The PDK used here is ASAP7 with modified .lib files: the timing, capacitance and power values were changed, while the .lef, .gds and wire RC files are unchanged. All results below are for the modified .lib, and differ from what the original PDK gives.

===== src/rtl/channel_mask_scan_controller_pkg.sv =====
`default_nettype none
// +--------------------------------------------------------------------------+
// | channel_mask_scan_controller_pkg: mask command codes, discri patterns,  |
// | scan FSM state encoding.                                  Rev 1.0       |
// +--------------------------------------------------------------------------+
package channel_mask_scan_controller_pkg;

  localparam logic [2:0] MASK_CMD_NONE   = 3'b000;
  localparam logic [2:0] MASK_CMD_MASK   = 3'b001;
  localparam logic [2:0] MASK_CMD_UNMASK = 3'b010;
  localparam logic [2:0] MASK_CMD_CLEAR  = 3'b011;
  localparam logic [2:0] MASK_CMD_ALL    = 3'b100;

  localparam logic [2:0] DISCRI_ALL_MASKED  = 3'b000;
  localparam logic [2:0] DISCRI_NONE_MASKED = 3'b111;

  typedef enum logic [3:0] {
    ST_IDLE     = 4'd0,
    ST_MASK_ALL = 4'd1,
    ST_UNMASK   = 4'd2,
    ST_SEL      = 4'd3,
    ST_DWELL    = 4'd4,
    ST_REMASK   = 4'd5,
    ST_NEXT     = 4'd6,
    ST_FINISH   = 4'd7
  } scan_state_e;

endpackage
`default_nettype wire


===== src/rtl/mask_cmd_issuer.sv =====
`default_nettype none
// +--------------------------------------------------------------------------+
// | mask_cmd_issuer: one-cycle mask command pulse followed by a quiet gap;  |
// | ready is high once the gap has elapsed.                   Rev 1.0       |
// +--------------------------------------------------------------------------+
module mask_cmd_issuer
  import channel_mask_scan_controller_pkg::*;
#(
  parameter int COMMAND_GAP = 4
) (
  input  logic       clk,
  input  logic       rst,
  input  logic       cmd_valid,
  input  logic [2:0] cmd,
  output logic       ready,
  output logic [2:0] mask_command
);

  localparam int GW = $clog2(COMMAND_GAP + 2);

  logic [GW-1:0] gap_cnt_q, gap_cnt_d;
  logic [2:0]    mask_command_q, mask_command_d;

  // Counter reaches zero in the last gap cycle so the next command can be
  // accepted there and pulse right after the gap.
  assign ready        = (gap_cnt_q == '0);
  assign mask_command = mask_command_q;

  always_comb begin
    mask_command_d = MASK_CMD_NONE;
    gap_cnt_d      = gap_cnt_q;
    if (!ready) begin
      gap_cnt_d = gap_cnt_q - 1'b1;
    end else if (cmd_valid) begin
      mask_command_d = cmd;
      gap_cnt_d      = GW'(COMMAND_GAP);
    end
  end

  always_ff @(posedge clk or posedge rst) begin
    if (rst) begin
      gap_cnt_q      <= '0;
      mask_command_q <= MASK_CMD_NONE;
    end else begin
      gap_cnt_q      <= gap_cnt_d;
      mask_command_q <= mask_command_d;
    end
  end

endmodule
`default_nettype wire


===== src/rtl/channel_mask_scan_controller.sv =====
`default_nettype none
// +--------------------------------------------------------------------------+
// | channel_mask_scan_controller: automatic per-channel discriminator scan  |
// | over the 64-channel mask register. Macro CHANNEL_SCAN_EXTTRIG_EN makes  |
// | the dwell count ExtTrigger rising edges.                  Rev 1.0       |
// +--------------------------------------------------------------------------+
module channel_mask_scan_controller
  import channel_mask_scan_controller_pkg::*;
#(
  parameter int COMMAND_GAP = 4,
  parameter int DWELL_WIDTH = 16
) (
  input  logic                   Clk,
  input  logic                   reset,
  input  logic                   ScanStart,
  input  logic                   ScanStop,
  input  logic [5:0]             StartChannel,
  input  logic [5:0]             EndChannel,
  input  logic [2:0]             DiscriSelect,
  input  logic [DWELL_WIDTH-1:0] DwellCycles,
`ifdef CHANNEL_SCAN_EXTTRIG_EN
  input  logic                   ExtTrigger,
`endif
  output logic [5:0]             MaskChannel,
  output logic [2:0]             DiscriMask,
  output logic [2:0]             MaskCommand,
  output logic                   ChannelWindow,
  output logic [5:0]             CurrentChannel,
  output logic                   ScanBusy,
  output logic                   ScanDone
);

  scan_state_e            state_q, state_d;
  logic [5:0]             start_ch_q, start_ch_d, end_ch_q, end_ch_d;
  logic [5:0]             cur_ch_q, cur_ch_d, mask_channel_q, mask_channel_d;
  logic [2:0]             discri_sel_q, discri_sel_d, discri_mask_q, discri_mask_d;
  logic [DWELL_WIDTH-1:0] dwell_len_q, dwell_len_d, dwell_cnt_q, dwell_cnt_d;
  logic                   issued_q, issued_d, stop_pend_q, stop_pend_d;
  logic                   window_q, window_d, busy_q, busy_d, done_q, done_d;
  logic                   cmd_valid, cmd_ready, cmd_done, stop_now, dwell_tick, is_cmd_state;
  logic [2:0]             cmd;

`ifdef CHANNEL_SCAN_EXTTRIG_EN
  logic trig_prev_q;
  assign dwell_tick = ExtTrigger & ~trig_prev_q;
`else
  assign dwell_tick = 1'b1;
`endif

  mask_cmd_issuer #(.COMMAND_GAP(COMMAND_GAP)) u_issuer (
    .clk          (Clk),
    .rst          (reset),
    .cmd_valid    (cmd_valid),
    .cmd          (cmd),
    .ready        (cmd_ready),
    .mask_command (MaskCommand)
  );

  always_comb begin
    state_d        = state_q;
    start_ch_d     = start_ch_q;
    end_ch_d       = end_ch_q;
    cur_ch_d       = cur_ch_q;
    mask_channel_d = mask_channel_q;
    discri_sel_d   = discri_sel_q;
    discri_mask_d  = discri_mask_q;
    dwell_len_d    = dwell_len_q;
    dwell_cnt_d    = dwell_cnt_q;
    issued_d       = issued_q;
    stop_pend_d    = stop_pend_q;
    window_d       = window_q;
    busy_d         = busy_q;
    done_d         = 1'b0;
    cmd            = MASK_CMD_NONE;
    is_cmd_state   = 1'b1;
    case (state_q)
      ST_MASK_ALL:       cmd = MASK_CMD_ALL;
      ST_UNMASK:         cmd = MASK_CMD_UNMASK;
      ST_SEL, ST_REMASK: cmd = MASK_CMD_MASK;
      ST_FINISH:         cmd = MASK_CMD_CLEAR;
      default:           is_cmd_state = 1'b0;
    endcase
    // Command states fire once, then hold outputs until the gap has elapsed.
    cmd_valid = is_cmd_state && !issued_q;
    if (cmd_valid && cmd_ready) issued_d = 1'b1;
    cmd_done = is_cmd_state && issued_q && cmd_ready;
    if (cmd_done) issued_d = 1'b0;
    stop_now = stop_pend_q || ScanStop;
    if (ScanStop && state_q != ST_IDLE && state_q != ST_FINISH) stop_pend_d = 1'b1;

    case (state_q)
      ST_IDLE: begin
        if (ScanStart) begin
          start_ch_d     = StartChannel;
          end_ch_d       = EndChannel;
          discri_sel_d   = DiscriSelect;
          dwell_len_d    = (DwellCycles == '0) ? DWELL_WIDTH'(1) : DwellCycles;
          cur_ch_d       = StartChannel;
          mask_channel_d = StartChannel;
          discri_mask_d  = DISCRI_ALL_MASKED;
          stop_pend_d    = 1'b0;
          busy_d         = 1'b1;
          state_d        = ST_MASK_ALL;
        end
      end
      ST_MASK_ALL, ST_NEXT: begin
        if ((state_q == ST_MASK_ALL && cmd_done) || state_q == ST_NEXT) begin
          if (stop_now || (state_q == ST_NEXT && cur_ch_q == end_ch_q)) begin
            state_d       = ST_FINISH;
            discri_mask_d = DISCRI_ALL_MASKED;
          end else begin
            cur_ch_d       = (state_q == ST_NEXT) ? cur_ch_q + 6'd1 : start_ch_q;
            mask_channel_d = cur_ch_d;
            discri_mask_d  = DISCRI_NONE_MASKED;
            state_d        = ST_UNMASK;
          end
        end
      end
      ST_UNMASK, ST_SEL: begin
        if (cmd_done) begin
          if (stop_now) begin
            state_d       = ST_FINISH;
            discri_mask_d = DISCRI_ALL_MASKED;
          end else if (state_q == ST_UNMASK && discri_sel_q != DISCRI_NONE_MASKED) begin
            state_d       = ST_SEL;
            discri_mask_d = discri_sel_q;
          end else begin
            state_d     = ST_DWELL;
            window_d    = 1'b1;
            dwell_cnt_d = dwell_len_q;
          end
        end
      end
      ST_DWELL: begin
        if (ScanStop) begin
          window_d      = 1'b0;
          state_d       = ST_FINISH;
          discri_mask_d = DISCRI_ALL_MASKED;
        end else if (dwell_tick) begin
          if (dwell_cnt_q == DWELL_WIDTH'(1)) begin
            window_d      = 1'b0;
            state_d       = ST_REMASK;
            discri_mask_d = DISCRI_ALL_MASKED;
          end else begin
            dwell_cnt_d = dwell_cnt_q - 1'b1;
          end
        end
      end
      ST_REMASK: begin
        if (cmd_done) begin
          if (stop_now) state_d = ST_FINISH;
          else          state_d = ST_NEXT;
        end
      end
      ST_FINISH: begin
        if (cmd_done) begin
          state_d     = ST_IDLE;
          busy_d      = 1'b0;
          done_d      = 1'b1;
          stop_pend_d = 1'b0;
        end
      end
      default: state_d = ST_IDLE;
    endcase
  end

  always_ff @(posedge Clk or posedge reset) begin
    if (reset) begin
      state_q        <= ST_IDLE;
      start_ch_q     <= '0;
      end_ch_q       <= '0;
      cur_ch_q       <= '0;
      mask_channel_q <= '0;
      discri_sel_q   <= '0;
      discri_mask_q  <= '0;
      dwell_len_q    <= '0;
      dwell_cnt_q    <= '0;
      issued_q       <= 1'b0;
      stop_pend_q    <= 1'b0;
      window_q       <= 1'b0;
      busy_q         <= 1'b0;
      done_q         <= 1'b0;
`ifdef CHANNEL_SCAN_EXTTRIG_EN
      trig_prev_q    <= 1'b0;
`endif
    end else begin
      state_q        <= state_d;
      start_ch_q     <= start_ch_d;
      end_ch_q       <= end_ch_d;
      cur_ch_q       <= cur_ch_d;
      mask_channel_q <= mask_channel_d;
      discri_sel_q   <= discri_sel_d;
      discri_mask_q  <= discri_mask_d;
      dwell_len_q    <= dwell_len_d;
      dwell_cnt_q    <= dwell_cnt_d;
      issued_q       <= issued_d;
      stop_pend_q    <= stop_pend_d;
      window_q       <= window_d;
      busy_q         <= busy_d;
      done_q         <= done_d;
`ifdef CHANNEL_SCAN_EXTTRIG_EN
      trig_prev_q    <= ExtTrigger;
`endif
    end
  end

  assign MaskChannel    = mask_channel_q;
  assign DiscriMask     = discri_mask_q;
  assign ChannelWindow  = window_q;
  assign CurrentChannel = cur_ch_q;
  assign ScanBusy       = busy_q;
  assign ScanDone       = done_q;

endmodule
`default_nettype wire


===== config.mk =====
export PLATFORM = asap7
export DESIGN_NAME = channel_mask_scan_controller
export DESIGN_NICKNAME = d
export VERILOG_FILES = /design/src/rtl/channel_mask_scan_controller_pkg.sv /design/src/rtl/mask_cmd_issuer.sv /design/src/rtl/channel_mask_scan_controller.sv
export SDC_FILE = /design/constraint.sdc
export NUM_CORES = 1
export LEC_CHECK = 0
export ABC_AREA = 0
export BUFFER_PORTS_ARGS = -buffer_cell BUFx2_ASAP7_75t_R
export CAP_MARGIN = 20
export CORE_MARGIN = 1.5
export CORE_UTILIZATION = 35
export CORNER = WC
export CTS_BUF_LIST = BUFx4_ASAP7_75t_R
export DETAILED_ROUTE_END_ITERATION = 8
export GPL_TIMING_DRIVEN = 1
export REMOVE_ABC_BUFFERS = 1
export SLEW_MARGIN = 20
export SYNTH_ARGS = -nofsm -noshare
export SYNTH_HDL_FRONTEND = slang
export SYNTH_SLANG_ARGS = --single-unit
export WC_NLDM_LIB_FILES = /design/modified/asap7sc7p5t_AO_RVT_SS_nldm_211120.lib /design/modified/asap7sc7p5t_INVBUF_RVT_SS_nldm_220122.lib /design/modified/asap7sc7p5t_OA_RVT_SS_nldm_211120.lib /design/modified/asap7sc7p5t_SIMPLE_RVT_SS_nldm_211120.lib /design/modified/asap7sc7p5t_SEQ_RVT_SS_nldm_220123.lib

===== constraint.sdc =====
# times in ps, capacitances in fF
create_clock -name Clk -period 1400 [get_ports Clk]
set_clock_uncertainty 5 [all_clocks]
set_input_delay 70 -clock Clk [delete_from_list [all_inputs] [get_ports Clk]]
set_output_delay 70 -clock Clk [all_outputs]
set_load 3 [all_outputs]

===== asap7_excerpts/config.mk =====
# From asap7/config.mk (excerpt)
# A value set with ?= is a default, which the design's own settings replace.
export DONT_USE_CELLS          = *x1p*_ASAP7* *xp*_ASAP7*
export DONT_USE_CELLS          += SDF* ICG*
export IO_PLACER_H             ?= M4
export IO_PLACER_V             ?= M5
export PLACE_DENSITY ?= 0.60
export MIN_ROUTING_LAYER       ?= M2
export MIN_CLK_ROUTING_LAYER   ?= M4
export MAX_ROUTING_LAYER       ?= M7

===== asap7_excerpts/tech.lef =====
# From asap7/lef/asap7_tech_1x_201209.lef (excerpt)
LAYER M2
  TYPE ROUTING ;
  DIRECTION HORIZONTAL ;
  WIDTH 0.018 ;
  PITCH 0.045 0.036 ;
END M2
LAYER M3
  TYPE ROUTING ;
  DIRECTION VERTICAL ;
  PITCH 0.036 ;
  WIDTH 0.018 ;
END M3
LAYER M4
  TYPE ROUTING ;
  DIRECTION HORIZONTAL ;
  PITCH 0.048 ;
  WIDTH 0.024 ;
END M4
LAYER M5
  TYPE ROUTING ;
  DIRECTION VERTICAL ;
  PITCH 0.048 ;
  WIDTH 0.024 ;
END M5
LAYER M6
  TYPE ROUTING ;
  DIRECTION HORIZONTAL ;
  PITCH 0.064 ;
  WIDTH 0.032 ;
END M6
LAYER M7
  TYPE ROUTING ;
  DIRECTION VERTICAL ;
  PITCH 0.064 ;
  WIDTH 0.032 ;
  TYPE ROUTING ;
  DIRECTION VERTICAL ;
END M7
# From asap7/lef/asap7sc7p5t_28_R_1x_220121a.lef (excerpt)
SITE asap7sc7p5t
  CLASS CORE ;
  SIZE 0.054 BY 0.270 ;
END asap7sc7p5t

===== asap7_excerpts/setRC.tcl =====
# From asap7/setRC.tcl (excerpt)
# kohm/um and fF/um, for estimates until the routed wires are extracted.
set_layer_rc -layer M2 -resistance 4.62311E-02 -capacitance 1.84542E-01
set_layer_rc -layer M3 -resistance 3.63251E-02 -capacitance 1.53955E-01
set_layer_rc -layer M4 -resistance 2.03083E-02 -capacitance 1.89434E-01
set_layer_rc -layer M5 -resistance 1.93005E-02 -capacitance 1.71593E-01
set_layer_rc -layer M6 -resistance 1.18619E-02 -capacitance 1.76146E-01
set_layer_rc -layer M7 -resistance 1.25311E-02 -capacitance 1.47030E-01
set_wire_rc -signal -resistance 3.23151E-02 -capacitance 1.73323E-01
set_wire_rc -clock -resistance 5.13971E-02 -capacitance 1.44549E-01

===== asap7_excerpts/modified/cells.lib =====
/* modified .lib: these are not the original PDK's values */
/* Excerpt of the modified library that the flow read. Cells: for some kinds of gate, the type with
   the most total area after synthesis of run 1. It also covers part of the worst setup path after
   layout of run 1. Delay tables are given for some arcs of that path, cut to the rows and columns
   near its slews and loads. Where several tables fit an arc's edges, the slowest sets its delay;
   tables that set no delay on this path are left out. Further tables are examples, with their first
   few index points only. All files have the units and conditions of the first. Everything else is
   left out. */
/* /design/modified/asap7sc7p5t_AO_RVT_SS_nldm_211120.lib (modified) */
library (asap7sc7p5t_AO_RVT_SS_nldm_211120) {
  delay_model : table_lookup;
  capacitive_load_unit (1,ff);
  leakage_power_unit : "1pW";
  time_unit : "1ps";
  voltage_unit : "1V";
  nom_voltage : 0.63;
  lu_table_template (delay_template_7x7_x1) {
    variable_1 : input_net_transition;
    variable_2 : total_output_net_capacitance;
  }
  cell (AO21x1_ASAP7_75t_R) {
    area : 0.08748;
    leakage_power () {
      value : 2329.53;
    }
    pin (Y) {
      direction : output;
      function : "(A1 * A2) + (B)";
    }
    pin (A1) {
      direction : input;
      capacitance : 0.463055;
    }
    pin (A2) {
      direction : input;
      capacitance : 0.475427;
    }
    pin (B) {
      direction : input;
      capacitance : 0.476227;
    }
  }
  cell (AOI21x1_ASAP7_75t_R) {
    area : 0.11664;
    pin (Y) {
      direction : output;
      function : "(!A1 * !B) + (!A2 * !B)";
      timing () {
        related_pin : "B";
        timing_sense : negative_unate;
        timing_type : combinational;
        when : "(A1 * !A2)";
        cell_fall (delay_template_7x7_x1) {
          index_1 ("40, 80");
          index_2 ("0.72, 1.44");
          values ( \
            "28.5567, 34.7541", \
            "38.6372, 47.6405" \
          );
        }
      }
    }
    pin (A1) {
      direction : input;
      capacitance : 0.926505;
    }
    pin (A2) {
      direction : input;
      capacitance : 0.796817;
    }
    pin (B) {
      direction : input;
      capacitance : 0.959715;
    }
  }
}
/* /design/modified/asap7sc7p5t_INVBUF_RVT_SS_nldm_220122.lib (modified) */
library (asap7sc7p5t_INVBUF_RVT_SS_nldm_211120) {
  lu_table_template (delay_template_7x7_x1) {
    variable_1 : input_net_transition;
    variable_2 : total_output_net_capacitance;
  }
  power_lut_template (power_template_7x7_x1) {
    variable_1 : input_transition_time;
    variable_2 : total_output_net_capacitance;
  }
  cell (BUFx2_ASAP7_75t_R) {
    area : 0.0729;
    leakage_power () {
      value : 3017.44;
    }
    pin (Y) {
      direction : output;
      function : "A";
      timing () {
        related_pin : "A";
        timing_sense : positive_unate;
        timing_type : combinational;
        cell_rise (delay_template_7x7_x1) {
          index_1 ("5, 10, 20");
          index_2 ("1.44, 2.88");
          values ( \
            "30.5089, 37.131", \
            "32.8803, 39.532", \
            "37.3712, 43.963" \
          );
        }
      }
      internal_power () {
        related_pin : "A";
        rise_power (power_template_7x7_x1) {
          index_1 ("5, 10");
          index_2 ("1.44, 2.88, 5.76");
          values ( \
            "0.157474, 0.164647, 0.17026", \
            "0.155297, 0.162229, 0.167902" \
          );
        }
      }
    }
    pin (A) {
      direction : input;
      capacitance : 0.41533;
    }
  }
  cell (INVx1_ASAP7_75t_R) {
    area : 0.04374;
    leakage_power () {
      value : 990.021;
    }
    pin (Y) {
      direction : output;
      function : "!A";
      timing () {
        related_pin : "A";
        timing_sense : negative_unate;
        timing_type : combinational;
        cell_rise (delay_template_7x7_x1) {
          index_1 ("5, 10, 20");
          index_2 ("0.72, 1.44");
          values ( \
            "9.83667, 14.4771", \
            "11.5884, 16.2608", \
            "15.0579, 19.8285" \
          );
        }
      }
    }
    pin (A) {
      direction : input;
      capacitance : 0.613492;
    }
  }
}
/* /design/modified/asap7sc7p5t_OA_RVT_SS_nldm_211120.lib (modified) */
library (asap7sc7p5t_OA_RVT_SS_nldm_211120) {
  lu_table_template (delay_template_7x7_x1) {
    variable_1 : input_net_transition;
    variable_2 : total_output_net_capacitance;
  }
  power_lut_template (power_template_7x7_x1) {
    variable_1 : input_transition_time;
    variable_2 : total_output_net_capacitance;
  }
  cell (OA21x2_ASAP7_75t_R) {
    area : 0.10206;
    leakage_power () {
      value : 3818.39;
    }
    pin (Y) {
      direction : output;
      function : "(A1 * B) + (A2 * B)";
      internal_power () {
        related_pin : "B";
        when : "(!A1 * A2)";
        rise_power (power_template_7x7_x1) {
          index_1 ("5, 10, 20");
          index_2 ("1.44, 2.88");
          values ( \
            "0.174821, 0.1825", \
            "0.172375, 0.179784", \
            "0.168243, 0.174953" \
          );
        }
      }
    }
    pin (A1) {
      direction : input;
      capacitance : 0.420664;
    }
    pin (A2) {
      direction : input;
      capacitance : 0.445198;
    }
    pin (B) {
      direction : input;
      capacitance : 0.435919;
    }
  }
  cell (OAI22x1_ASAP7_75t_R) {
    area : 0.1458;
    pin (Y) {
      direction : output;
      function : "(!A1 * !A2) + (!B1 * !B2)";
      timing () {
        related_pin : "B1";
        timing_sense : negative_unate;
        timing_type : combinational;
        when : "(A1 * A2 * !B2)";
        cell_rise (delay_template_7x7_x1) {
          index_1 ("40, 80");
          index_2 ("0.72, 1.44");
          values ( \
            "46.5458, 55.8022", \
            "57.8563, 69.034" \
          );
        }
      }
    }
    pin (A1) {
      direction : input;
      capacitance : 0.808826;
    }
    pin (A2) {
      direction : input;
      capacitance : 0.922328;
    }
    pin (B1) {
      direction : input;
      capacitance : 0.738143;
    }
    pin (B2) {
      direction : input;
      capacitance : 0.851545;
    }
  }
}
/* /design/modified/asap7sc7p5t_SIMPLE_RVT_SS_nldm_211120.lib (modified) */
library (asap7sc7p5t_SIMPLE_RVT_SS_nldm_211120) {
  lu_table_template (delay_template_7x7_x1) {
    variable_1 : input_net_transition;
    variable_2 : total_output_net_capacitance;
  }
  cell (AND2x2_ASAP7_75t_R) {
    area : 0.08748;
    leakage_power () {
      value : 2755.32;
    }
    pin (Y) {
      direction : output;
      function : "(A * B)";
    }
    pin (A) {
      direction : input;
      capacitance : 0.460921;
    }
    pin (B) {
      direction : input;
      capacitance : 0.5051;
    }
  }
  cell (AND3x1_ASAP7_75t_R) {
    area : 0.08748;
    pin (Y) {
      direction : output;
      function : "(A * B * C)";
      timing () {
        related_pin : "C";
        timing_sense : positive_unate;
        timing_type : combinational;
        cell_rise (delay_template_7x7_x1) {
          index_1 ("40, 80");
          index_2 ("0.72, 1.44, 2.88");
          values ( \
            "73.8085, 84.3568, 102.653", \
            "84.7407, 95.5846, 114.372" \
          );
        }
      }
    }
    pin (A) {
      direction : input;
      capacitance : 0.565128;
    }
    pin (B) {
      direction : input;
      capacitance : 0.526467;
    }
    pin (C) {
      direction : input;
      capacitance : 0.525653;
    }
  }
  cell (AND4x2_ASAP7_75t_R) {
    area : 0.11664;
    pin (Y) {
      direction : output;
      function : "(A * B * C * D)";
      timing () {
        related_pin : "A";
        timing_sense : positive_unate;
        timing_type : combinational;
        cell_rise (delay_template_7x7_x1) {
          index_1 ("80, 160");
          index_2 ("2.88, 5.76, 11.52");
          values ( \
            "135.936, 157.533, 194.398", \
            "166.652, 188.63, 226.163" \
          );
        }
      }
      timing () {
        related_pin : "D";
        timing_sense : positive_unate;
        timing_type : combinational;
        cell_rise (delay_template_7x7_x1) {
          index_1 ("40, 80, 160");
          index_2 ("1.44, 2.88, 5.76");
          values ( \
            "105.105, 118.368, 139.93", \
            "115.675, 129.137, 150.717", \
            "132.351, 146.228, 168.486" \
          );
        }
      }
    }
    pin (A) {
      direction : input;
      capacitance : 0.568476;
    }
    pin (B) {
      direction : input;
      capacitance : 0.525449;
    }
    pin (C) {
      direction : input;
      capacitance : 0.521711;
    }
    pin (D) {
      direction : input;
      capacitance : 0.539915;
    }
  }
  cell (NAND2x1_ASAP7_75t_R) {
    area : 0.08748;
    leakage_power () {
      value : 1509.45;
    }
    pin (Y) {
      direction : output;
      function : "(!A) + (!B)";
      timing () {
        related_pin : "A";
        timing_sense : negative_unate;
        timing_type : combinational;
        cell_rise (delay_template_7x7_x1) {
          index_1 ("5, 10, 20");
          index_2 ("0.72, 1.44, 2.88");
          values ( \
            "17.5116, 23.0643, 33.9357", \
            "19.4351, 25.0355, 35.952", \
            "23.5738, 29.1401, 40.057" \
          );
        }
      }
    }
    pin (A) {
      direction : input;
      capacitance : 0.647429;
    }
    pin (B) {
      direction : input;
      capacitance : 0.647111;
    }
  }
  cell (NOR2x1_ASAP7_75t_R) {
    area : 0.08748;
    leakage_power () {
      value : 1230.8;
    }
    pin (Y) {
      direction : output;
      function : "(!A * !B)";
      timing () {
        related_pin : "A";
        timing_sense : negative_unate;
        timing_type : combinational;
        cell_rise (delay_template_7x7_x1) {
          index_1 ("5, 10, 20");
          index_2 ("0.72, 1.44, 2.88");
          values ( \
            "18.1281, 24.1732, 36.1316", \
            "20.2498, 26.3398, 38.3473", \
            "23.9229, 30.0583, 42.1388" \
          );
        }
      }
    }
    pin (A) {
      direction : input;
      capacitance : 0.73336;
    }
    pin (B) {
      direction : input;
      capacitance : 0.74541;
    }
  }
  cell (OR3x1_ASAP7_75t_R) {
    area : 0.08748;
    leakage_power () {
      value : 1297.88;
    }
    pin (Y) {
      direction : output;
      function : "(A) + (B) + (C)";
      timing () {
        related_pin : "A";
        timing_sense : positive_unate;
        timing_type : combinational;
        cell_rise (delay_template_7x7_x1) {
          index_1 ("5, 10");
          index_2 ("0.72, 1.44");
          values ( \
            "21.9459, 27.5056", \
            "23.9354, 29.5225" \
          );
        }
      }
    }
    pin (A) {
      direction : input;
      capacitance : 0.411884;
    }
    pin (B) {
      direction : input;
      capacitance : 0.383177;
    }
    pin (C) {
      direction : input;
      capacitance : 0.383568;
    }
  }
  cell (TIEHIx1_ASAP7_75t_R) {
    area : 0.04374;
    leakage_power () {
      value : 1.67021;
    }
    pin (H) {
      direction : output;
      function : "1";
    }
  }
  cell (XNOR2x2_ASAP7_75t_R) {
    area : 0.16038;
    leakage_power () {
      value : 2919.16;
    }
    pin (Y) {
      direction : output;
      function : "(A * B) + (!A * !B)";
      timing () {
        related_pin : "A";
        timing_sense : positive_unate;
        timing_type : combinational;
        when : "B";
        cell_rise (delay_template_7x7_x1) {
          index_1 ("5, 10");
          index_2 ("1.44, 2.88");
          values ( \
            "41.2492, 48.8617", \
            "42.961, 50.5763" \
          );
        }
      }
    }
    pin (A) {
      direction : input;
      capacitance : 0.649578;
    }
    pin (B) {
      direction : input;
      capacitance : 0.61833;
    }
  }
}
/* /design/modified/asap7sc7p5t_SEQ_RVT_SS_nldm_220123.lib (modified) */
library (asap7sc7p5t_SEQ_RVT_SS_nldm_220123) {
  lu_table_template (delay_template_7x7) {
    variable_1 : input_net_transition;
    variable_2 : total_output_net_capacitance;
  }
  power_lut_template (passive_power_template_7x1) {
    variable_1 : input_transition_time;
  }
  cell (DFFASRHQNx1_ASAP7_75t_R) {
    area : 0.37908;
    leakage_power () {
      value : 7047.73;
    }
    pin (QN) {
      direction : output;
      function : "IQN";
      timing () {
        related_pin : "CLK";
        timing_sense : non_unate;
        timing_type : rising_edge;
        cell_rise (delay_template_7x7) {
          index_1 ("10, 20, 40");
          index_2 ("2.88, 5.76");
          values ( \
            "170.069, 208.449", \
            "176.481, 214.861", \
            "188.381, 226.775" \
          );
        }
      }
    }
    pin (CLK) {
      direction : input;
      capacitance : 0.342846;
      internal_power () {
        when : "(!D * !RESETN * !SETN * !QN)";
        rise_power (passive_power_template_7x1) {
          index_1 ("5, 10");
          values ( \
            "0.239863, 0.238086" \
          );
        }
      }
    }
    pin (D) {
      direction : input;
      capacitance : 0.416971;
    }
    pin (RESETN) {
      direction : input;
      capacitance : 0.55618;
    }
    pin (SETN) {
      direction : input;
      capacitance : 0.810864;
    }
    ff (IQN,IQNN) {
      clear : "!SETN";
      clocked_on : "CLK";
      next_state : "!D";
      preset : "!RESETN";
    }
  }
}

Results with the modified .lib:
Word-level counts from Yosys, hierarchy flattened
Cells that the tools add are included.
- word-level logic and storage cells: 131
- input bits: 35
- output and inout bits: 21
- register bits: 71
- add/sub/neg operators: 3
- equal/unequal tests: 24
- reductions and logical operators: 33
- mux-type cells: 56
- operator list (operator ; count):
    $mux W16 ; 6
    $mux W3 ; 15
    $pmux W16 S2 ; 1
    $mux W4 ; 7
    $mux W6 ; 4
    $pmux W3 S4 ; 2
    $pmux W4 S6 ; 1
    $ne A2 B2 Y1 const B ; 11
    $reduce_and A6 Y1 ; 3
    $eq A16 B1 Y1 const B ; 1
    $eq A4 B3 Y1 const B ; 4
    $logic_not A16 Y1 ; 1
    $mux W1 ; 16
    $sub A16 B1 Y16 const B ; 1
    $pmux W6 S2 ; 1
    $logic_and A1 B1 Y1 ; 9
    $ne A3 B3 Y1 const B ; 3
    $eq A4 B2 Y1 const B ; 2
    $reduce_bool A2 Y1 ; 4
    $reduce_bool A4 Y1 ; 2
    $add A6 B1 Y6 const B ; 1
    $eq A6 B6 Y1 ; 1
    $pmux W1 S2 ; 3
    $reduce_or A2 Y1 ; 3
    12 further kinds ; 14

Depth between registers and ports, before layout
Gate-level depths: netlist of run 1.
- depth in word-level cells: 9
- mapped depth: 8
- depth with buffers taken out: 6

Hierarchy
From an unflattened synthesis of run 1, not the netlist that was laid out.
- cell total of the unflattened synthesis: 461
- area total of the unflattened synthesis: 61.907 µm²
- modules (own cells, without submodules) (module ; area each (µm²) ; cells an instance ; seq. area each (µm²) ; times used):
    channel_mask_scan_controller ; 58.276 ; 437 ; 24.261 ; 1
    mask_cmd_issuer ; 3.630 ; 24 ; 2.274 ; 1

Least setup slack after synthesis of run 1
OpenSTA, ideal clock, no wires.
- path kind: register -> register
- start: reg state_q[1]
- end: reg mask_channel_q[0], in the netlist MaskChannel[0]
- clock period less this slack: 796.2 ps
- buffers on the path: 1
- slack: 603.8 ps
- data required time: 1336.6 ps
- setup time: 58.4 ps
- cell stages (with the launch flop): 8
- data arrival time: 732.7 ps
- cell sequence: DFFASRHQNx1 > INVx1 > AND5x1 > AO221x2 > OA21x2 > AO21x1 > OA222x2 > BUFx2
- cells in the longest elaborated chain, start to end: 9
- elaborated cells on any way between the ends: 25
- those cells by class: eq/ne: 9; mux: 5; reduce/logical: 11
- ends and longest elaborated chain (item ; line ; source):
    start, declared ; channel_mask_scan_controller.sv:33 ; scan_state_e state_q, state_d;
    start signal, assigned ; channel_mask_scan_controller.sv:187 ; state_q <= state_d;
    $eq A4 B1 Y1, or another cell as far along ; channel_mask_scan_controller.sv:76, channel_mask_scan_controller.sv:91, channel_mask_scan_controller.sv:107 ;
    $reduce_or A5 Y1 (no line) ; -- ;
    $mux W1 ; channel_mask_scan_controller.sv:76 ; case (state_q)
    $logic_and A1 B1 Y1 (2 in series) ; channel_mask_scan_controller.sv:86 ; cmd_done = is_cmd_state && issued_q && cmd_ready;
    $logic_and A1 B1 Y1 ; channel_mask_scan_controller.sv:107 ; if ((state_q == ST_MASK_ALL && cmd_done) || state_q == ST_NEXT) begin
    $logic_or A1 B1 Y1 ; channel_mask_scan_controller.sv:107 ;
    $ne A2 B2 Y1 (no line) ; -- ;
    $reduce_and A4 Y1 (no line) ; -- ;
    end signal, assigned ; channel_mask_scan_controller.sv:191 ; mask_channel_q <= mask_channel_d;
    end, declared ; channel_mask_scan_controller.sv:35 ; logic [5:0] cur_ch_q, cur_ch_d, mask_channel_q, mask_channel_d;
Several ways; a longest one is shown, not always the timed one. The select of a mux whose other input is x is not followed.
A chain may end at the register's enable or synchronous reset.

Worst setup path after layout of run 1
- start: reg dwell_cnt_q[0]
- end: reg dwell_cnt_q[15]
- cells in the longest elaborated chain, start to end: 4
- elaborated cells on any way between the ends: 7
- those cells by class: add/sub: 1; eq/ne: 2; mux: 3; reduce/logical: 1
- ends and longest elaborated chain (item ; line ; source):
    start, declared ; channel_mask_scan_controller.sv:37 ; logic [DWELL_WIDTH-1:0] dwell_len_q, dwell_len_d, dwell_cnt_q, dwell_cnt_d;
    start signal, assigned ; channel_mask_scan_controller.sv:195 ; dwell_cnt_q <= dwell_cnt_d;
    $sub A16 B1 Y16 ; channel_mask_scan_controller.sv:145 ; dwell_cnt_d = dwell_cnt_q - 1'b1;
    $mux W16 ; channel_mask_scan_controller.sv:140 ; if (dwell_cnt_q == DWELL_WIDTH'(1)) begin
    $mux W16 ; channel_mask_scan_controller.sv:135 ; if (ScanStop) begin
    $pmux W16 S2 ; channel_mask_scan_controller.sv:91 ; case (state_q)
Several ways; a longest one is shown, not always the timed one. The select of a mux whose other input is x is not followed.

Use of the excerpt's cells after synthesis of run 1
- instances and area (cell type ; count ; total area (µm²)):
    DFFASRHQNx1 ; 70 ; 26.536
    OA21x2 ; 52 ; 5.307
    BUFx2 ; 62 ; 4.520
    NAND2x1 ; 44 ; 3.849
    AO21x1 ; 33 ; 2.887
    AOI21x1 ; 20 ; 2.333
    INVx1 ; 39 ; 1.706
    OAI22x1 ; 10 ; 1.458
    XNOR2x2 ; 9 ; 1.443
    AND2x2 ; 14 ; 1.225
    AND3x1 ; 13 ; 1.137
    OR3x1 ; 9 ; 0.787
    NOR2x1 ; 7 ; 0.612
    AND4x2 ; 3 ; 0.350
    TIEHIx1 ; 1 ; 0.044
    types not in the excerpt (21) ; 72 ; 8.398
    total ; 458 ; 62.592

Worst setup path after layout of run 1, arc by arc
With extracted wires. A load is pins plus wire; the timer also models wire resistance, so a delay can differ from the table's value at that load.
- path kind: register -> register
- clock arrival at the launching flip-flop: 113.1 ps
- arcs (cell type ; arc ; transitions ; input wire delay (ps) ; input transition (ps) ; load (fF) ; arc delay (ps)):
    DFFASRHQNx1 ; CLK->QN ; rise->rise ; 0.0 ; 36.9 ; 4.17 ; 203.5
    AND4x2 ; A->Y ; rise->rise ; 0.6 ; 141.1 ; 4.77 ; 173.4
    AND4x2 ; D->Y ; rise->rise ; 0.9 ; 96.2 ; 3.36 ; 136.1
    AND3x1 ; C->Y ; rise->rise ; 0.4 ; 74.7 ; 2.18 ; 103.6
    AND3x1 ; C->Y ; rise->rise ; 0.1 ; 76.4 ; 1.27 ; 91.9
    AOI21x1 ; B->Y ; rise->fall ; 0.1 ; 54.1 ; 0.78 ; 32.7
    OAI22x1 ; B1->Y ; fall->rise ; 0.0 ; 59.0 ; 0.60 ; 50.2
- data arrival time: 906.7 ps
- data required time: 1450.0 ps
- slack: 543.3 ps

Results with the modified .lib:
==> impl_results.md, run 1 <==
- Non-Filler Instances: 672
- CTS Buffer Depth: 2
- Layout Nets: 604
- Rows: 49
- Crit-path max FO: 7
- Drt drc: 0
- Busiest grt layer: M2
- Clk root buf: BUFx4
- Maximum vdd drop: 0.827 mV
- DRT Pass-1 Iters: 3
- Fin crit share: 61.2%
- Largest area contributor in the netlist: DFFASRHQNx1
- Die area: 268 um2
- Die Y: 16.4 um
- Crit-path cells: AND4x2, AND4x2, AND3x1, AND3x1, AOI21x1, OAI22x1
- Worst-Skew Late Latency: 116 ps
- Cts repair resizes: 0
- M2 Resource Use GR: 13.7%
- Syn Inst Count: 458
- Post-DP HPWL: 901 um
- CTS Sinks: 70
- Total power: 271 uW
- Area after DPL: 68.3 um2
- Num CTS Buffers: 9
- Slew HR: 41.7%
- Cell Pwr Density: 3760 mW/mm2
- Flops & latches, synth: 70
- Place WS: 508 ps
- Slew Limit Fails: 0
- Layout cell share with drive strength beyond 1: 36.9%
- First-pass GRT wire length: 2080 um
- Worst setup path category: flop to flop
- Post-synthesis area per instance: 0.137 um2
- Ys Warns: 1
- Synth Cell Area: 62.6 um2
- Clock-pin slew on the worst setup and hold paths: 41 ps
- Min cycle time layout: 857 ps
- Yosys cell types: 36
- Routed wire length: 1270 um
- Status: finished clean
- Placed cells: 622
- Initial DRC count: 103
- Seq/Total Area, Yosys: 42.4%
- Diodes inserted: 0
- Core ar.: 176 um2
- Synth top area share: 42.4%
- H-tree levels: 3
- M4 Track Usage GR: 2.50%
- Total Neg Setup Slack: 0 ps
- Dominant cells by area after synthesis: DFFASRHQNx1 42%, OA21x2 8.5%, BUFx2 7.2%, NAND2x1 6.1%, AO21x1 4.6%
- Synth-to-Final Area Change: 15.3%
- Io pins: 56
- Die W: 16.4 um
- Leakage: 1050 nW
- Worst Hold Class: input pin to async pin
- Critical Path Sink Type: flop
- Max-cap violations: 0
- Detail Route Antenna Nets: 0
- Vias in the first global route: 4,200
- Final core occ: 40.9%
- Drt wl/cell: 1.89 um
- Hold_buf cts: 32
- TritonCTS clock tree: done
- Total gr overflow: 0
- Slew @ Worst Pin: 187 ps
- Initial Util: 35.5%
- Fmax: 1170 MHz
- RSZ-0062 raised after global routing: false
- Critical path's largest stage delay: 203 ps
- Slowest CP cell: DFFASRHQNx1
- Data arrival, critical path: 907 ps
- WP data required: 1450 ps
- Hold Violations, Final: 0
- All-layer global routing usage: 6.00%
- GRT M3 Usage: 11.6%
- DR vias/cell: 6.64
- Final setup viols: 0
- Routability cong.: 0.537
- Post-route setup slack: 543 ps
- Vias post-DR: 4,462
- Worst setup SP type: flop
- # port buffers: 55
- Fin area: 72.2 um2
- Final Hold Slack: 6.72 ps
- Setup Fix Bufs, Post-CTS: 0
- Largest net degree at the start of global routing: 39
[cell usage in the layout (no fill, tap or decap), drive strengths merged, types with 3 or more instances in the layout]
master	netlist	routed
OR2	6	6
OA211	7	7
NOR2	7	7
AND2	15	15
DFFASRHQN	70	70
XNOR2	9	9
NAND3	3	3
AND4	15	15
NAND2	44	44
OR3	9	9
AO221	3	3
AOI21	20	20
OR4	6	6
INV	40	47
AO21	34	34
AOI22	4	4
OAI22	10	10
AND5	5	5
OA21	52	52
AND3	13	13
BUF	66	106
OAI21	9	9
TIEHI	1	70
[power by group]
part           switching (mW)  internal, mW
combinational          0.0553        0.0816
clock                  0.0146        0.0115
sequential             0.0187        0.0885
total                  0.0887         0.182
[cell usage after synthesis]
master        n
DFFASRHQNx1  70
NOR2x1        7
OA21x2       52
AO22x1        2
OAI22x1      10
INVx1        39
AND3x1       13
AND2x2       14
AO21x1       33
AND4x2        3
OA211x2       7
XOR2x2        1
AOI21x1      20
BUFx3         3
OA22x2        2
AND2x4        1
AOI22x1       4
OAI21x1       9
OR3x1         9
AO32x1        2
BUFx2        62
TIEHIx1       1
AO21x2        1
AND5x1        5
AO221x2       1
OR2x2         6
AND4x1       12
OR4x1         6
OA222x2       1
OR5x1         2
NAND2x1      44
BUFx6f        1
AO221x1       2
INVx2         1
NAND3x1       3
XNOR2x2       9
[worst max-delay path: cells and delay by family, from the launching register on]
| kind | cells | cell delay [ps] |
|---|---|---|
| AOI/OAI and AO/OA | 2 | 83 |
| DFF | 1 | 203 |
| and+or+nand+nor | 4 | 505 |
[per-layer routing]
metal	wire, um	up-vias
M1	-	1694
M3	611	244
M6	0	0
M7	0	-
M5	38	2
M4	108	34
M2	508	2488
[cell families after synthesis]
kind of cell / Yosys count / share of synthesized area [%]
flops: 70 / 42.4
other cells: 1 / 0.0699
xor+xnor: 10 / 2.56
simple gates: 125 / 18.8
compound gates: 146 / 25.5
buf+inv: 106 / 10.7
[state kept, by name, indices dropped and copies added (netlist names)]
signal and count:
dwell_len_q 16, state_q 3, ChannelWindow 1, end_ch_q 6, MaskChannel 6, dwell_cnt_q 16
ScanBusy 1, start_ch_q 6, issued_q 1, stop_pend_q 1, u_issuer.gap_cnt_q 3, ScanDone 1
DiscriMask 3, u_issuer.mask_command 3, discri_sel_q 3
[path summary, 6_finish.rpt]
| path | from | end | slack (ps) | cells past startpoint |
|---|---|---|---|---|
| worst min register to register | ScanBusy | ScanBusy | 145 | 1 |
| worst max register to register | dwell_cnt_q[0] | dwell_cnt_q[15] | 543 | 6 |
| worst min-delay path | reset | dwell_len_q[11] | 7 | 4 |
| worst max-delay path | dwell_cnt_q[0] | dwell_cnt_q[15] | 543 | 6 |
| min in group Clk | DwellCycles[9] | dwell_len_q[9] | 27 | 3 |
| max in group asynchronous | reset | DiscriMask[0] | 1187 | 5 |
[final cells by class]
| type | instances | area, um2 |
|---|---|---|
| inverters | 40 | 1.79 |
| flip-flops and latches | 70 | 26.5 |
| multi-input cells | 281 | 29.3 |
| repair buffers | 97 | 7.28 |
| tie cells | 70 | 3.06 |
| clock inverters | 7 | 0.423 |
| well taps | 98 | 2.86 |
| fillers | 884 | 104 |
| clock buffers | 9 | 0.919 |
No activity file was read; power rests on OpenSTA's default activity.
==> inputs of run 2 (changes only) <==
==> constraint.sdc (replaced) <==
# times in ps, capacitances in fF
create_clock -name Clk -period 870 [get_ports Clk]
set_clock_uncertainty 5 [all_clocks]
set_input_delay 43.5 -clock Clk [delete_from_list [all_inputs] [get_ports Clk]]
set_output_delay 43.5 -clock Clk [all_outputs]
set_load 3 [all_outputs]
Results with the modified .lib:
==> run 2 against run 1 <==
Compared with the run above: largest power group unchanged; fmax increased by 3.6%; clock power grew 57%; critical endpoint is now dwell_cnt_q[11]; via count grew 1.9%.
==> impl_results.md, run 2 (synthesis gave the netlist of run 1 again) <==
- Status: finished clean
- Clk root buf: BUFx4
- DR vias/cell: 6.45 (-2.8%)
- Largest net degree at the start of global routing: 41 (+5.1%)
- WP data required: 928 ps (-522 ps)
- Fin crit share: 95.0% (+34 points)
- Crit-path max FO: 25 (+18)
- Routability cong.: 0.526 (-2.0%)
- Num CTS Buffers: 9 (unchanged)
- Total Neg Setup Slack: 0 ps (unchanged)
- CTS Sinks: 70 (unchanged)
- Core ar.: 176 um2 (unchanged)
- Commonest non-fill, non-tap cell in the layout: BUFx2
- Critical Path Sink Type: flop
- Total gr overflow: 0 (unchanged)
- Worst hold stages: 3
- Setup Fix Bufs, Post-CTS: 0 (unchanged)
- All-layer global routing usage: 5.93% (-0.072 points)
- M2 Routed Length: 491 um (-3.3%)
- Worst setup path category: flop to flop
- Fmax: 1210 MHz (+3.6%)
- Layout cell share with drive strength beyond 1: 40.5% (+3.6 points)
- Vias in the first global route: 4,225 (+0.60%)
- Layout Nets: 639 (+5.8%)
- Max-cap violations: 0 (unchanged)
- Post-route setup slack: 43.3 ps (-500 ps)
- Slew HR: 32.8% (-8.9 points)
- Synth-to-Final Area Change: 19.5%
- Leakage: 1120 nW (+6.5%)
- Clock-pin slew on the worst setup and hold paths: 35 ps (-5 ps)
- RSZ-0062 raised after global routing: false
- Initial DRC count: 96 (-6.8%)
- Drt drc: 0 (unchanged)
- Detail Route Antenna Nets: 0 (unchanged)
- Final core occ: 42.4% (+1.5 points)
- Worst Hold Class: input pin to flop
- Maximum vdd drop: 1.36 mV (+65%)
- Die Y: 16.4 um (unchanged)
- Area after DPL: 69.6 um2 (+1.9%)
- Worst R2R Path Depth: 9 (+3)
- Data arrival, critical path: 884 ps (-22 ps)
- First-pass GRT wire length: 2050 um (-1.3%)
- TritonCTS clock tree: done
- Most frequent cells in the layout: 109 x BUFx2, 70 x DFFASRHQNx1, 70 x TIEHIx1
- Vias post-DR: 4,549 (+1.9%)
- Routed M4 length: 116 um (+7.4%)
- Initial Util: 35.5% (unchanged)
- Final setup viols: 0 (unchanged)
- Placed cells: 637 (+2.4%)
- Min cycle time layout: 827 ps (-30.0 ps)
- CTS Buffer Depth: 2 (unchanged)
- Die area: 268 um2 (unchanged)
- Die W: 16.4 um (unchanged)
- Worst-Skew Late Latency: 115 ps (about the same)
- Routed wire length: 1280 um (+1.1%)
- H-tree levels: 3 (unchanged)
- Worst setup SP type: flop
- Diodes inserted: 0 (unchanged)
- Slew Limit Fails: 0 (unchanged)
- DR WL M3: 633 um (+3.6%)
- Final Hold Slack: 6.95 ps (+0.228 ps)
- Slew @ Worst Pin: 215 ps (+28.5 ps)
- Io pins: 56 (unchanged)
- Top Registers: dwell_cnt_q x16, dwell_len_q x16
- Rows: 49 (unchanged)
- Fin area: 74.8 um2 (+3.6%)
- # port buffers: 55 (unchanged)
- Hold Violations, Final: 0 (unchanged)
- Post-DP HPWL: 917 um (+1.8%)
- Cell Pwr Density: 5950 mW/mm2 (+58%)
- Non-Filler Instances: 705 (+4.9%)
- Place WS: 56.3 ps (-451 ps)
- Total power: 445 uW (+64%)
- DRT Pass-1 Iters: 4 (+1)
- Drt wl/cell: 1.82 um (-3.6%)
run 2: report_power, final:
| part | switching [mW] | internal (mW) | total, mW | leakage, nW |
|---|---|---|---|---|
| combinational | 0.0966 | 0.140 | 0.237 | 766 |
| clock | 0.0215 | 0.0197 | 0.0412 | 31.4 |
| sequential | 0.0243 | 0.142 | 0.167 | 319 |
run 2: path summary, 6_finish.rpt:
check / slack (ps) / to / startpoint
max: 43 / dwell_cnt_q[11] / state_q[1]
min: 7 / end_ch_q[3] / EndChannel[3]
max reg2reg: 43 / dwell_cnt_q[11] / state_q[1]
min reg2reg: 142 / DiscriMask[2] / DiscriMask[2]
max in group asynchronous: 749 / DiscriMask[1] / reset
min in group asynchronous: 26 / dwell_cnt_q[10] / reset
run 2: timing repair:
item	4_1_cts	5_1_grt
hold endpoints to repair	62	11
gates resized for setup	0	0
hold buffers	43	11
run 2: cell type report:
type	count	area [um2]
inverters	40	1.79
flip-flops and latches	70	26.5
tie cells	70	3.06
repair buffers	132	9.96
well taps	98	2.86
clock inverters	4	0.262
multi-input cells	281	29.3
fillers	912	102
clock buffers	10	1.02
run 2: per-layer routing:
metal  vias up  global-route usage, %  share of wire, %
M1        1762                      -                 -
M2        2537                   13.6                38
M3         216                   11.4                49
M4          34                   2.16               9.1
M5           0                   1.80               3.1
M6           0                      0                 0
M7           -                      0                 0
run 2: critical path: stages (launching register included):
cell and delay (ps):
DFFASRHQNx1 171, BUFx3 67, NAND2x1 32, OR2x2 53
BUFx3 71, NAND2x1 44, AND4x1 132, BUFx3 83
AO21x1 51, OA21x2 58
==> inputs of run 3 (changes only) <==
--- a/config.mk
+++ b/config.mk
@@ -6,7 +6,7 @@
 export NUM_CORES = 1
 export LEC_CHECK = 0
 export ABC_AREA = 0
-export BUFFER_PORTS_ARGS = -buffer_cell BUFx2_ASAP7_75t_R
+export BUFFER_PORTS_ARGS = -buffer_cell BUFx3_ASAP7_75t_R
 export CAP_MARGIN = 20
 export CORE_MARGIN = 1.5
 export CORE_UTILIZATION = 35
Results with the modified .lib:
==> run 3 against run 2 <==
Compared with the run above: combinational power increased by 3%; register-to-register slack about the same; core utilization increased by 1.4 points; highest routed layer unchanged.
==> impl_results.md, run 3 (synthesis gave the netlist of run 1 again) <==
- Status: finished clean
- Synth-to-Final Area Change: 23.4%
- Vias in the first global route: 4,436 (+5.0%)
- Layout cell share with drive strength beyond 1: 41.9% (+1.4 points)
- Hold Violations, Final: 0 (unchanged)
- CTS Sinks: 70 (unchanged)
- Worst Hold Class: input pin to flop
- Worst r2r src: dwell_cnt_q[5]
- Top Registers: dwell_cnt_q x16, dwell_len_q x16
- Routed M4 length: 93 um (-20%)
- DR WL M3: 645 um (+1.9%)
- Hold Path Sink: dwell_len_q[0]
- CTS Buffer Depth: 2 (unchanged)
- Placed cells: 639 (+0.31%)
- Initial Util: 35.5% (unchanged)
- Non-Filler Instances: 721 (+2.3%)
- First-pass GRT wire length: 2130 um (+3.6%)
- Worst hold stages: 4 (+1)
- Most frequent cells in the layout: 77 x BUFx3, 70 x DFFASRHQNx1, 70 x TIEHIx1
- Hold Startpoint: DwellCycles[0]
- Fin crit share: 95.2% (+0.14 points)
- Io pins: 56 (unchanged)
- Min cycle time layout: 828 ps (+1.24 ps)
- Max-cap violations: 0 (unchanged)
- TritonCTS clock tree: done
- Clock-pin slew on the worst setup and hold paths: 37 ps (+2 ps)
- Initial DRC count: 122 (+27%)
- Flop2flop setup slack: 42 ps (about the same)
- Final core occ: 43.8% (+1.4 points)
- Place WS: 47.2 ps (-9.00 ps)
- Die Y: 16.4 um (unchanged)
- Cell Pwr Density: 5850 mW/mm2 (-1.6%)
- Drt drc: 0 (unchanged)
- Routability cong.: 0.540 (+2.6%)
- Layout Nets: 653 (+2.2%)
- Commonest non-fill, non-tap cell in the layout: BUFx3
- Slew Limit Fails: 0 (unchanged)
- Worst setup SP type: flop
- Worst-Skew Late Latency: 115 ps (about the same)
- Post-route setup slack: 42.1 ps (-1.24 ps)
- Final setup viols: 0 (unchanged)
- Worst setup path category: flop to flop
- Data arrival, critical path: 870 ps (-14 ps)
- Slew HR: 38.0% (+5.3 points)
- Routed wire length: 1310 um (+2.1%)
- Crit-path max FO: 6 (-76%)
- Diodes inserted: 0 (unchanged)
- # port buffers: 55 (unchanged)
- Drt wl/cell: 1.81 um (-0.16%)
- Core ar.: 176 um2 (unchanged)
- Slew @ Worst Pin: 198 ps (-16.8 ps)
- Leakage: 1210 nW (+8.1%)
- Die W: 16.4 um (unchanged)
- Reg2Reg Capture Point: dwell_cnt_q[15]
- DR vias/cell: 6.50 (+0.79%)
- Num CTS Buffers: 9 (unchanged)
- Clk root buf: BUFx4
- Post-DP HPWL: 946 um (+3.2%)
- RSZ-0062 raised after global routing: false
- Slowest CP cell: DFFASRHQNx1
- Detail Route Antenna Nets: 0 (unchanged)
- Total Neg Setup Slack: 0 ps (unchanged)
- Fmax: 1210 MHz (-0.15%)
- Largest net degree at the start of global routing: 39 (-4.9%)
- Crit path top cell by count: AND3x1
- M2 Routed Length: 535 um (+9.0%)
- Crit-path cells: AND5x1, AND4x2, AND3x1, AND3x1, AOI21x1, OAI22x1
- All-layer global routing usage: 6.10% (+0.17 points)
- Maximum vdd drop: 1.26 mV (-7.3%)
- Die area: 268 um2 (unchanged)
- H-tree levels: 3 (unchanged)
- Critical path's largest stage delay: 205 ps (+34 ps)
- Vias post-DR: 4,689 (+3.1%)
- Worst R2R Path Depth: 6 (-3)
- Setup Fix Bufs, Post-CTS: 0 (unchanged)
- DRT Pass-1 Iters: 4 (unchanged)
- Total gr overflow: 0 (unchanged)
- Critical Path Sink Type: flop
- Fillers: 904 (-0.88%)
- Rows: 49 (unchanged)
- WP data required: 912 ps (-15 ps)
## run 3: worst max-delay path, delay by kind of cell, from the launching register on
family | cells | cell delay, ps
compound gates | 2 | 79
flops | 1 | 205
simple gates | 4 | 471
## run 3: power breakdown
part | total [mW] | switching [mW] | internal (mW)
Combinational | 0.243 | 0.0972 | 0.145
Sequential | 0.167 | 0.0244 | 0.142
Clock | 0.0416 | 0.0231 | 0.0185
Total | 0.452 | 0.145 | 0.306
## run 3: how the worst max path moves through the flow
stage                         startpoint              end  cells after the start
after global routing      dwell_cnt_q[2]   dwell_cnt_q[7]                      6
after global placement    dwell_cnt_q[2]  dwell_cnt_q[15]                      6
final                     dwell_cnt_q[5]  dwell_cnt_q[15]                      6
after detailed placement  dwell_cnt_q[5]  dwell_cnt_q[15]                      6
after floorplan               state_q[2]   MaskChannel[3]                      5
after CTS                 dwell_cnt_q[5]  dwell_cnt_q[15]                      6
## run 3: per-stage QoR
stage	power (mW)	hold slack, ps	cell area [um2]
final	0.452	16.6	77.2
after global routing	0.470	7.80	77.2
after CTS	0.454	4.89	77.2
after detailed placement	0.408	36.2	71.1
after global placement	0.406	87.1	70.3
after floorplan	0.355	68.6	60.7
## run 3: repair_timing
item / CTS / global route
resized for setup: 0 / 0
hold endpoints to repair: 97 / 1
hold buffers: 65 / 1
## run 3: layout make-up
| cell class | instances | area, um2 | share of cell area [%] |
|---|---|---|---|
| Inverter | 40 | 1.79 | 2.32 |
| Tap cell | 98 | 2.86 | 3.70 |
| Clock inverter | 7 | 0.423 | 0.547 |
| Timing Repair Buffer | 146 | 12.3 | 16.0 |
| Tie cell | 70 | 3.06 | 3.96 |
| Clock buffer | 9 | 0.919 | 1.19 |
| Sequential cell | 70 | 26.5 | 34.4 |
| Multi-Input combinational cell | 281 | 29.3 | 38.0 |
## run 3: layer usage
layer / track usage, % / share of wire [%] / up-vias
M4: 2.44 / 7.1 / 36
M5: 1.58 / 2.5 / 0
M7: 0 / 0 / -
M1: - / - / 1792
M6: 0 / 0 / 0
M3: 11.8 / 49 / 201
M2: 14.0 / 41 / 2660
